File: config.mk
export PLATFORM = asap7
export DESIGN_NAME = count_monitor
export DESIGN_NICKNAME = d
export VERILOG_FILES = /design/src/rtl/count_monitor_pkg.sv /design/src/rtl/sync_fifo.sv /design/src/rtl/count_monitor.sv
export SDC_FILE = /design/constraint.sdc
export NUM_CORES = 1
export LEC_CHECK = 0
export BUFFER_PORTS_ARGS = -buffer_cell BUFx3_ASAP7_75t_R
export CORE_UTILIZATION = 55
export CORNER = WC
export CTS_CLUSTER_DIAMETER = 30
export CTS_CLUSTER_SIZE = 24
export DETAILED_ROUTE_END_ITERATION = 8
export GPL_ROUTABILITY_DRIVEN = 0
export PLACE_DENSITY = 0.89
export SYNTH_ARGS = -nofsm -noshare
export SYNTH_HDL_FRONTEND = slang
export SYNTH_SLANG_ARGS = --single-unit
File: constraint.sdc
# times in ps, capacitances in fF
create_clock -name clock -period 540 [get_ports clock]
set_input_delay 81 -clock clock [delete_from_list [all_inputs] [get_ports clock]]
set_output_delay 81 -clock clock [all_outputs]
set_load 1 [all_outputs]
File: src/rtl/count_monitor_pkg.sv
// Shared types and constants for the count_monitor checker and its FIFO.
package count_monitor_pkg;

    // Checker state: IDLE until a baseline sample has been taken.
    typedef enum logic {
        StIdle,
        StTrack
    } state_e;

    // Check result attached to each sample: {skip, repeat}.
    typedef logic [1:0] tag_t;

    localparam tag_t TAG_OK     = 2'b00;
    localparam tag_t TAG_REPEAT = 2'b01;
    localparam tag_t TAG_SKIP   = 2'b10;

    // Error counter width and its saturation value.
    localparam int unsigned ErrCntWidth = 8;
    localparam logic [ErrCntWidth-1:0] ErrCntMax = '1;

endpackage

File: src/rtl/sync_fifo.sv
// Single-clock show-ahead FIFO with registered occupancy and full/empty flags.
// A push while full is accepted only when a pop happens in the same cycle.
module sync_fifo #(
    parameter int unsigned Width = 34,
    parameter int unsigned Depth = 4
) (
    input  logic                   clk_i,
    input  logic                   rst_ni,
    input  logic                   push_i,
    input  logic [Width-1:0]       data_i,
    input  logic                   pop_i,
    output logic [Width-1:0]       data_o,
    output logic [$clog2(Depth):0] level_o,
    output logic                   full_o,
    output logic                   empty_o
);

    localparam int unsigned PtrW = $clog2(Depth);
    localparam int unsigned LvlW = PtrW + 1;
    localparam logic [LvlW-1:0] LvlFull = LvlW'(Depth);

    logic [Width-1:0] mem_q [Depth];
    logic [PtrW-1:0]  wr_ptr_q, wr_ptr_d;
    logic [PtrW-1:0]  rd_ptr_q, rd_ptr_d;
    logic [LvlW-1:0]  level_q, level_d;
    logic             push_ok, pop_ok;

    assign full_o  = (level_q == LvlFull);
    assign empty_o = (level_q == '0);

    // Pop needs a stored entry, so an empty FIFO cannot fall through.
    assign pop_ok  = pop_i && !empty_o;
    assign push_ok = push_i && (!full_o || pop_ok);

    // Next pointer and occupancy values; pointers wrap since Depth is a power of two.
    always_comb begin
        wr_ptr_d = wr_ptr_q;
        rd_ptr_d = rd_ptr_q;
        level_d  = level_q;
        if (push_ok) begin
            wr_ptr_d = wr_ptr_q + PtrW'(1);
        end
        if (pop_ok) begin
            rd_ptr_d = rd_ptr_q + PtrW'(1);
        end
        if (push_ok && !pop_ok) begin
            level_d = level_q + LvlW'(1);
        end else if (pop_ok && !push_ok) begin
            level_d = level_q - LvlW'(1);
        end
    end

    // Pointer and occupancy registers.
    always_ff @(posedge clk_i or negedge rst_ni) begin
        if (!rst_ni) begin
            wr_ptr_q <= '0;
            rd_ptr_q <= '0;
            level_q  <= '0;
        end else begin
            wr_ptr_q <= wr_ptr_d;
            rd_ptr_q <= rd_ptr_d;
            level_q  <= level_d;
        end
    end

    // Storage array; contents are deliberately left out of reset.
    always_ff @(posedge clk_i) begin
        if (push_ok) begin
            mem_q[wr_ptr_q] <= data_i;
        end
    end

    // Head entry is forced to zero while empty so outputs read 0 in reset.
    assign data_o  = empty_o ? '0 : mem_q[rd_ptr_q];
    assign level_o = level_q;

endmodule

File: src/rtl/count_monitor.sv
// Reader-side counter monitor: registers each published count, checks it is
// the previous value plus one, and queues {tag, count} for a downstream reader.
module count_monitor
    import count_monitor_pkg::*;
#(
    parameter int unsigned WIDTH = 32,
    parameter int unsigned DEPTH = 4
) (
    input  logic                   clock,
    input  logic                   reset_n,
    input  logic                   wr_valid,
    input  logic [WIDTH-1:0]       wr_count,
    output logic                   rd_valid,
    input  logic                   rd_ready,
    output logic [WIDTH-1:0]       rd_count,
    output tag_t                   rd_tag,
    output logic [$clog2(DEPTH):0] level,
    output logic                   err_skip,
    output logic                   err_repeat,
    output logic                   overflow,
    output logic [ErrCntWidth-1:0] err_count,
    input  logic                   clear_err
);

    localparam logic [WIDTH-1:0] One = WIDTH'(1);

    state_e                 state_q, state_d;
    logic [WIDTH-1:0]       expected_q, expected_d;
    logic                   err_skip_q, err_skip_d;
    logic                   err_repeat_q, err_repeat_d;
    logic                   overflow_q, overflow_d;
    logic [ErrCntWidth-1:0] err_count_q, err_count_d;

    tag_t             tag;
    logic             pop;
    logic             drop;
    logic             fifo_full;
    logic             fifo_empty;
    logic [WIDTH+1:0] fifo_rdata;

    assign rd_valid = !fifo_empty;
    assign pop      = rd_valid && rd_ready;
    assign drop     = wr_valid && fifo_full && !pop;

    // Classify the incoming sample against the expected value (modulo 2^WIDTH).
    always_comb begin
        tag = TAG_OK;
        if (state_q == StTrack) begin
            if (wr_count == expected_q) begin
                tag = TAG_OK;
            end else if (wr_count == expected_q - One) begin
                tag = TAG_REPEAT;
            end else begin
                tag = TAG_SKIP;
            end
        end
    end

    // Next checker state and sticky flags; a set in the clearing cycle wins.
    always_comb begin
        state_d      = state_q;
        expected_d   = expected_q;
        err_skip_d   = clear_err ? 1'b0 : err_skip_q;
        err_repeat_d = clear_err ? 1'b0 : err_repeat_q;
        overflow_d   = clear_err ? 1'b0 : overflow_q;
        err_count_d  = clear_err ? '0 : err_count_q;
        if (wr_valid) begin
            // Resynchronise on every sample, including dropped ones.
            state_d    = StTrack;
            expected_d = wr_count + One;
            if (tag == TAG_SKIP) begin
                err_skip_d = 1'b1;
            end
            if (tag == TAG_REPEAT) begin
                err_repeat_d = 1'b1;
            end
            if (tag != TAG_OK && err_count_d != ErrCntMax) begin
                err_count_d = err_count_d + ErrCntWidth'(1);
            end
        end
        if (drop) begin
            overflow_d = 1'b1;
        end
    end

    // Checker state and error registers.
    always_ff @(posedge clock or negedge reset_n) begin
        if (!reset_n) begin
            state_q      <= StIdle;
            expected_q   <= '0;
            err_skip_q   <= 1'b0;
            err_repeat_q <= 1'b0;
            overflow_q   <= 1'b0;
            err_count_q  <= '0;
        end else begin
            state_q      <= state_d;
            expected_q   <= expected_d;
            err_skip_q   <= err_skip_d;
            err_repeat_q <= err_repeat_d;
            overflow_q   <= overflow_d;
            err_count_q  <= err_count_d;
        end
    end

    sync_fifo #(
        .Width (WIDTH + 2),
        .Depth (DEPTH)
    ) u_fifo (
        .clk_i   (clock),
        .rst_ni  (reset_n),
        .push_i  (wr_valid),
        .data_i  ({tag, wr_count}),
        .pop_i   (pop),
        .data_o  (fifo_rdata),
        .level_o (level),
        .full_o  (fifo_full),
        .empty_o (fifo_empty)
    );

    assign rd_count   = fifo_rdata[WIDTH-1:0];
    assign rd_tag     = fifo_rdata[WIDTH+:2];
    assign err_skip   = err_skip_q;
    assign err_repeat = err_repeat_q;
    assign overflow   = overflow_q;
    assign err_count  = err_count_q;

endmodule

## Word-level counts from Yosys, hierarchy flattened

Memories as Yosys holds them, arrays and structs flattened.
Index checks and enable logic that the tools add are counted.

- Bits in registers: 51
- Bits in writable memories: 136
- Input port bits: 37
- Output and inout bits: 49
- Logic and storage cells: 60
- Memories kept: 1

- Add/sub/neg operators: 7
- Eq/ne operators: 6
- Multiplexer cells: 19
- Reduce and logical (&&, ||, !) cells: 18

Memories:

| memory | depth | bits a word | rd ports | clocked after memory_dff | wr ports | line | RTL |
|---|---|---|---|---|---|---|---|
| u_fifo.mem_q | 4 | 34 | 1 | 0 | 1 | sync_fifo.sv:22 | `logic [Width-1:0] mem_q [Depth];` |

Operators by type and width:

| kind | count |
|---|---|
| $eq 32x32->1 | 2 |
| $mux 34 | 1 |
| $add 32x1->32 const B | 1 |
| $sub 32x1->32 const B | 1 |
| $mux 8 | 3 |
| $mux 1 | 10 |
| $add 8x1->8 const B | 1 |
| $logic_and 1x1->1 | 8 |
| $ne 8x8->1 const B | 1 |
| $mux 2 | 3 |
| $mux 3 | 2 |
| $reduce_bool 2->1 | 3 |
| $logic_not 1->1 | 5 |
| $add 2x1->2 const B | 2 |
| $add 3x1->3 const B | 1 |
| $eq 3x3->1 const B | 1 |
| $logic_not 3->1 | 1 |
| $sub 3x1->3 const B | 1 |
| $eq 2x1->1 const B | 1 |
| $eq 2x2->1 const B | 1 |
| $logic_or 1x1->1 | 1 |

## Logic depth before layout (Yosys ltp)

Gate-level depths: netlist of run 1.

- Word-level depth: 10
- Depth in mapped cells: 10
- Mapped depth without buffers: 7

## Hierarchy

A second synthesis of run 1 with hierarchy kept.

- Cells, all modules: 1211
- Area, all modules: 158.280 um^2

Modules (own cells, without submodules):

| module | instances | cells an instance | area each (um^2) | seq. area each (um^2) |
|---|---|---|---|---|
| sync_fifo | 1 | 768 | 97.657 | 42.311 |
| count_monitor | 1 | 443 | 60.624 | 16.680 |

## Worst setup path after synthesis of run 1

No wires, ideal clock.

- Path type: register to register
- From: reg expected_q[5]
- To: reg err_repeat_q (netlist: err_repeat)
- Library setup time: 33.0 ps
- Arrival: 565.0 ps
- Data required time: 507.0 ps
- Setup slack: -58.0 ps
- Stages on the path, launching flop included: 10
- Path buffers: 2
- Clock period less this slack: 598.0 ps
- Cell sequence: DFFASRHQNx1 -> AND4x1 -> BUFx3 -> AND3x1 -> AND4x1 -> OA211x2 -> OA31x2 -> AND5x2 -> AO32x1 -> BUFx3

- Longest elaborated chain between the ends: 8
- Elaborated cells on any way between the ends: 9
- Classes of those cells: 1 x add/sub; 3 x eq/ne; 5 x mux

Ends and longest elaborated chain:

| item | line | RTL |
|---|---|---|
| start: declaration | count_monitor.sv:28 | `logic [WIDTH-1:0] expected_q, expected_d;` |
| start signal: assignment | count_monitor.sv:97 | `expected_q <= expected_d;` |
| $sub 32x1->32 | count_monitor.sv:51 | `end else if (wr_count == expected_q - One) begin` |
| $eq 32x32->1 | count_monitor.sv:51 |  |
| $mux 2 | count_monitor.sv:51 |  |
| $mux 2 * | count_monitor.sv:49 | `if (wr_count == expected_q) begin` |
| $mux 2 * | count_monitor.sv:48 | `if (state_q == StTrack) begin` |
| $eq 2x1->1 * | count_monitor.sv:74 | `if (tag == TAG_REPEAT) begin` |
| $mux 1 * | count_monitor.sv:74 |  |
| $mux 1 * | count_monitor.sv:67 | `if (wr_valid) begin` |
| named net err_repeat_d | count_monitor.sv:30 | `logic err_repeat_q, err_repeat_d;` |
| end signal: assignment | count_monitor.sv:99 | `err_repeat_q <= err_repeat_d;` |
| end: declaration | count_monitor.sv:30 |  |

Mark *: on every way through the listed nets, which the timed path passes. The rest lies on a longest branch.
A chain may end at the register's enable or synchronous reset.

## Worst setup path after layout of run 1

- From: reg expected_q[10]
- To: reg err_count_q[5] (netlist: err_count[5])

- Longest elaborated chain between the ends: 9
- Elaborated cells on any way between the ends: 10
- Classes of those cells: 1 x add/sub; 2 x eq/ne; 5 x mux; 2 x reduce/logical

Ends and longest elaborated chain:

| item | line | RTL |
|---|---|---|
| $sub 32x1->32 | count_monitor.sv:51 |  |
| $eq 32x32->1 | count_monitor.sv:51 |  |
| $mux 2 | count_monitor.sv:51 |  |
| $mux 2 * | count_monitor.sv:49 |  |
| $mux 2 * | count_monitor.sv:48 |  |
| $reduce_bool 2->1 * | count_monitor.sv:77 | `if (tag != TAG_OK && err_count_d != ErrCntMax) begin` |
| $logic_and 1x1->1 * | count_monitor.sv:77 |  |
| $mux 8 * | count_monitor.sv:77 |  |
| $mux 8 * | count_monitor.sv:67 |  |
| named net err_count_d[5] | count_monitor.sv:32 | `logic [ErrCntWidth-1:0] err_count_q, err_count_d;` |
| end signal: assignment | count_monitor.sv:101 | `err_count_q <= err_count_d;` |
| end: declaration | count_monitor.sv:32 |  |

Marked as above.

==> impl_metrics.toml, run 1 <==
[outcome]
result_of_the_run = "finished with violations"
violations = "negative setup slack"

[clock_network]
numClockSinks = 187
clockBufferDepth = 2
clock_latency_ps = 129
path_clk_slew_ps = 28
cts_buffers = 17
cts_htree_levels = 4
tritoncts = "built"
root_buffer = "BUFx4_ASAP7_75t_R"

[routing]
route.m3.wl_um = 1980
post-route-drc-count = 0
post_drt_wl_per_cell_um = 2.37
route.m4.wl_um = 564
vias = 12700
drt-vias-per-instance = 7.79
m2_length_um = 1170
routed.top_layer = "M5"
drt_iter0_drc = 377
drt_pass1_iterations = 4
route.final.wire_length_um = 3850
ant_nets = 0

[power]
power_density_mw_per_mm2 = 9110
p_leak_nw = 2210
worst_ir_drop_vdd_uv = 3700

[logic_synthesis]
synthesis.yosys.warnings = 1
avgSynthCellArea_um2 = 0.129
yosys_most_used_dff = "DFFHQNx1_ASAP7_75t_R"
synthesis.area_um2 = 161
synth_cells = 1248
yosysSeqAreaShare_pct = 36.7
synth_area_leader_cell = "DFFHQNx1_ASAP7_75t_R"
largest_cells_by_area_after_synthesis = "DFFHQNx1_ASAP7_75t_R (25%), DFFASRHQNx1_ASAP7_75t_R (12%), AO21x1_ASAP7_75t_R (7.7%)"
ys_seq_elements = 187
synth-async-reset-ratio_pct = 27.3
netlist-cell-type-count = 41
synth_largest_type_area_fraction_pct = 24.7

[place]
numPortBuffers = 85
place_hpwl_um = 2560
dp_worst_setup_slack_ps = -32.0

[global_routing]
grt_first_pass_wirelength_um = 5780
track_usage_pct = 12.3
grt_max_degree = 46
overflow = 0
grt_pass1_vias = 11400

[sta]
rsz0062_at_grt = "yes"
final_critical_path_setup_slack_ps = -21.0
fmax_mhz = 1780
max_transition_margin_pct = 47.1
setup_viol_count_final = 35
fin_crit_ps = 561
final-hold-violation-count = 0
clock-skew-final_ps = 8.67
max_slew.worst_pin.slew_ps = 169
report.final.slew_viol_count = 0
timing.setup.tns_ps = -293
final_worst_path_period_share_pct = 104

[finish]
syn2layout_area_growth_pct = 18.9
antenna_cells = 0
net_count_final = 1523
layout-drive-gt1-share_pct = 40.9

[worst_setup_path]
startpoint_type = "register"
worst_path_required_ps = 636
timing_worst_setup_path_type = "reg -> reg"
worstPathMaxFanout = 5
cp.arrival_ps = 657
timing.critical_path.to_type = "register"

[die]
fp.dieH_um = 19.1
floorplan.rows = 63
initial_core_util_pct = 55.4
ios = 86
die-area_um2 = 365
fp.dieW_um = 19.1
core-area_um2 = 290

[flow_run]
drv.max_cap_violation_count = 0

[worst_hold_path]
timing.hold.worst.class = "in -> reg"
-- cell families after synthesis --
| logic type | share of synthesized area [%] |
|---|---|
| buffers and inverters | 7.81 |
| other | 0.0272 |
| flip-flops | 36.7 |
| AO/OA/AOI/OAI | 22.3 |
| XOR/XNOR | 8.62 |
| AND/OR/NAND/NOR | 24.5 |
-- area by class of cell --
class                   count  area (µm²)
clock buffers              19        4.24
clock inverters            12        2.06
fillers                  1235        99.2
inverters                 107        4.78
multi-input cells         849        90.4
flip-flops and latches    187        59.0
well taps                 126        3.67
tie cells                  51        2.23
repair buffers            273        24.6
-- registers in the layout (all words and copies together) (netlist names) --
signal / flops
u_fifo.level_o: 3
err_count: 8
err_repeat: 1
expected_q: 32
err_skip: 1
u_fifo.mem_q: 136
overflow: 1
u_fifo.wr_ptr_q: 2
state_q: 1
u_fifo.rd_ptr_q: 2
-- path summary, 6_finish.rpt --
check | cells past startpoint | to | slack, ps | from
hold / removal | 2 | u_fifo.mem_q[2][7] | 10 | wr_count[7]
setup reg to reg | 8 | err_count[5] | -21 | expected_q[10]
max in group asynchronous | 5 | expected_q[25] | 383 | reset_n
hold reg to reg | 1 | overflow | 85 | overflow
setup / recovery | 8 | err_count[5] | -21 | expected_q[10]
min in group asynchronous | 4 | expected_q[26] | 22 | reset_n
-- power breakdown --
part           switching, mW  internal, mW  leakage (nW)  total (mW)
clock                  0.130         0.143           110       0.272
sequential            0.0706         0.528           533       0.599
combinational          0.392         0.475          1570       0.869
-- critical path: stages, from the launching register on --
cell                     delay, ps
DFFASRHQNx1_ASAP7_75t_R        114
XNOR2x2_ASAP7_75t_R             71
OR4x1_ASAP7_75t_R               68
OR5x1_ASAP7_75t_R               78
OR4x1_ASAP7_75t_R               66
AND3x2_ASAP7_75t_R              37
BUFx6f_ASAP7_75t_R              33
NAND2x2_ASAP7_75t_R             17
AND3x2_ASAP7_75t_R              43
-- through the flow --
stage | power, mW | cells | utilization (%) | instance area [µm²] | hold slack [ps]
CTS | 1.68 | 1607 | 64.5 | 187 | 1.94
global route | 1.79 | 1624 | 65.8 | 191 | 2.95
global placement | 1.37 | 1548 | 61.2 | 178 | 81.4
floorplan | 1.22 | 1298 | - | 163 | 52.8
detailed placement | 1.39 | 1548 | 61.2 | 178 | 83.6
finish | 1.74 | 1624 | 65.8 | 191 | 10.1
-- synth_stat cells (all sizes together) (2+ instances only) --
cell type,instances
OAI22,3
AO32,2
OR4,10
AND4,37
OA31,6
OR3,10
BUF,105
NAND2,120
DFFHQN,136
OR5,5
NOR3,3
NAND3,3
XOR2,38
INV,107
AOI21,19
NOR2,78
AO21,141
DFFASRHQN,51
XNOR2,48
OA21,77
OR2,4
OA211,73
OAI21,6
AO31,6
AND3,115
AND2,28
AND5,11
-- routing by layer --
| metal | vias to the layer above | track usage, % |
|---|---|---|
| M7 | - | 0 |
| M6 | 0 | 0 |
| M5 | 0 | 3.40 |
| M4 | 128 | 3.19 |
| M3 | 1071 | 25.9 |
| M2 | 6782 | 27.4 |
| M1 | 4675 | - |
-- cells in the final DEF (no fill, tap or decap), drive strengths merged, types with 5 or more instances in the layout --
master	synthesis	layout
AND2	28	28
AND3	115	115
AND4	37	38
AND5	11	11
AO21	141	141
AO31	6	6
AOI21	19	19
BUF	105	292
DFFASRHQN	51	51
DFFHQN	136	136
INV	107	115
NAND2	120	120
NOR2	78	78
OA21	77	77
OA211	73	73
OA31	6	6
OAI21	6	6
OR3	10	10
OR4	10	10
OR5	5	5
TIEHI	1	51
XNOR2	48	48
XOR2	38	38
-- timing repair --
item                                   4_1_cts  5_1_grt
resized for setup                           40       45
setup buffers                               16        9
endpoints found under the hold margin       39        2
hold buffers                                 9        1
pin swaps                                    7       16
setup endpoints to repair                   53       52
cloned                                       4        7
Power figures use the tool's default switching activity.
==> run 2: changes to the inputs <==
--- a/config.mk
+++ b/config.mk
@@ -6,13 +6,14 @@
 export NUM_CORES = 1
 export LEC_CHECK = 0
 export BUFFER_PORTS_ARGS = -buffer_cell BUFx3_ASAP7_75t_R
-export CORE_UTILIZATION = 55
+export CORE_UTILIZATION = 60
 export CORNER = WC
 export CTS_CLUSTER_DIAMETER = 30
 export CTS_CLUSTER_SIZE = 24
 export DETAILED_ROUTE_END_ITERATION = 8
 export GPL_ROUTABILITY_DRIVEN = 0
-export PLACE_DENSITY = 0.89
+export PLACE_DENSITY = 0.92
 export SYNTH_ARGS = -nofsm -noshare
 export SYNTH_HDL_FRONTEND = slang
 export SYNTH_SLANG_ARGS = --single-unit
+export TNS_END_PERCENT = 10
==> constraint.sdc (replaced) <==
# times in ps, capacitances in fF
create_clock -name clock -period 651 [get_ports clock]
set_input_delay 97.65 -clock clock [delete_from_list [all_inputs] [get_ports clock]]
set_output_delay 97.65 -clock clock [all_outputs]
set_load 1 [all_outputs]
==> run 2 against run 1 <==
The flow now finishes without violations. Worst hold slack worse by 3.1 ps. Design area fell by 7.2%. Register-to-register slack better by 36 ps. Die area fell by 7.5%. Combinational power down 27%. Clock skew rose by 0.33 ps. Via count decreased by 6.9%. Critical path type unchanged. Largest cell class unchanged. Largest power group unchanged.
==> impl_metrics.toml, run 2 (same netlist as run 1, synthesis figures left out) <==
[outcome]
result_of_the_run = "finished clean"

[finish]
regArea_um2 = 59.0
layout-drive-gt1-share_pct = 33.4
layout.cells.most_common = "AO21x1_ASAP7_75t_R"
final_cell_mix = "AO21x1_ASAP7_75t_R (141), DFFHQNx1_ASAP7_75t_R (136), NAND2x1_ASAP7_75t_R (120)"
syn2layout_area_growth_pct = 10.3
max_flop_register = "u_fifo.mem_q"
largest_register_ffs = 136
layout.filler_cells = 1189
final_core_utilization_pct = 67.1
net_count_final = 1382
fin_area_um2 = 177
antenna_cells = 0
multi_input_comb_area_um2 = 89.1

[power]
p_leak_nw = 1930
part_of_the_power_in_the_clock_network_pct = 18.1
power_density_mw_per_mm2 = 7830
total_switching_power_mw = 0.473
comb_power_share_pct = 45.8
power.switching_fraction_pct = 34.1
sequentialPowerShare_pct = 36.1
worst_ir_drop_vdd_uv = 4800
p_int_mw = 0.914

[global_routing]
track_usage_pct = 11.9
overflow = 0
grt_pass1_vias = 10700
grt_max_degree = 62
grt_first_pass_wirelength_um = 5320

[routing]
route.m4.wl_um = 511
drt_iter0_drc = 287
m2_length_um = 1060
route.final.wire_length_um = 3400
ant_nets = 0
vias = 11800
post-route-drc-count = 0
drt-vias-per-instance = 7.97
drt_pass1_iterations = 4
post_drt_wl_per_cell_um = 2.30
route.m3.wl_um = 1710

[die]
die-area_um2 = 337
fp.dieW_um = 18.4
floorplan.rows = 60
initial_core_util_pct = 60.8
fp.dieH_um = 18.4
core-area_um2 = 264
ios = 86

[sta]
setup_viol_count_final = 0
final_worst_path_period_share_pct = 97.6
clock-skew-final_ps = 9.00
report.final.slew_viol_count = 0
fmax_mhz = 1570
max_transition_margin_pct = 20.0
max_slew.worst_pin.slew_ps = 256
fin_crit_ps = 636
final-hold-violation-count = 0
rsz0062_at_grt = "no"
hold_slack_ps = 7.02
timing.setup.tns_ps = 0

[worst_setup_path]
critical_path_buf_inv_count = 0
slowest_stage = "DFFASRHQNx1_ASAP7_75t_R"
cp.arrival_ps = 731
critical-path-max-stage-delay_ps = 115
worst_path_dominant_cell_family = "simple AND/OR/NAND/NOR gates"
timing_worst_setup_path_type = "reg -> reg"
startpoint_type = "register"
path_cells = "AND4x2 -> AND3x1 -> AO21x1 -> AND5x2 -> AND5x1 -> AND5x2 -> AO32x1"
crit_top_cell = "AND5x2_ASAP7_75t_R"
worstPathMaxFanout = 17
timing.critical_path.to_type = "register"
worst_path_required_ps = 746

[clock_network]
cts_htree_levels = 4
clock_latency_ps = 130
tritoncts = "built"
path_clk_slew_ps = 28
clockBufferDepth = 2
root_buffer = "BUFx4_ASAP7_75t_R"
cts_buffers = 17
numClockSinks = 187

[place]
numPortBuffers = 85
place_area_um2 = 170
place_hpwl_um = 2320

[worst_hold_path]
timing.hold.worst.class = "in -> async"

[flow_run]
drv.max_cap_violation_count = 0
==> run 2: cell count changes in the layout (fill, tap and decap cells not counted), sizes merged <==
cell	previous run	this run
AND4	38	37
BUF	292	155
CKINVDC	4	6
INV	115	111
==> run 2: worst paths after layout <==
check | end | slack [ps] | depth (start not counted) | startpoint
setup reg to reg | err_repeat | 15 | 7 | expected_q[0]
max in group asynchronous | expected_q[25] | 569 | 1 | reset_n
hold reg to reg | state_q | 83 | 1 | state_q
min in group clock | u_fifo.mem_q[0][25] | 10 | 2 | wr_count[25]
hold / removal | u_fifo.level_o[0] | 7 | 1 | reset_n
setup / recovery | err_repeat | 15 | 7 | expected_q[0]
==> run 2: per-stage QoR <==
step	power [mW]	worst slack, ps	cells
after floorplan	1.01	53.0	1298
after global placement	1.13	32.1	1444
after detailed placement	1.14	25.9	1444
after CTS	1.39	9.08	1477
after global routing	1.43	7.62	1478
final	1.39	15.4	1478
==> run 2: power groups by stage <==
stage | clock [mW] | sequential, mW | combinational (mW)
2_1_floorplan | 0 | 0.504 | 0.507
3_3_place_gp | 0 | 0.509 | 0.619
3_5_place_dp | 0 | 0.511 | 0.627
4_1_cts | 0.249 | 0.503 | 0.632
5_1_grt | 0.258 | 0.507 | 0.664
6_report | 0.251 | 0.502 | 0.636
==> run 2: final cells by class <==
| cell class | count | share of cell area [%] |
|---|---|---|
| multi-input cells | 848 | 50.3 |
| flip-flops and latches | 187 | 33.3 |
| repair buffers | 133 | 6.41 |
| clock buffers | 22 | 2.82 |
| inverters | 107 | 2.66 |
| well taps | 120 | 1.97 |
| clock inverters | 10 | 1.34 |
| tie cells | 51 | 1.26 |
==> run 2: timing repair <==
item / CTS / global route
endpoints found under the hold margin: 2 / 0
setup buffers: 0 / 1
hold buffers: 1 / 0
resized for setup: 0 / 1
setup endpoints to repair: 0 / 23
==> run 2: per-layer routing <==
layer  global-route usage (%)  vias to the layer above  part of all wire [%]
M1                          -                     4392                     -
M4                       3.21                      124                    15
M6                          0                        0                  0.18
M3                       25.2                      996                    50
M5                       2.94                        4                   3.3
M2                       26.8                     6271                    31
M7                          0                        -                     0
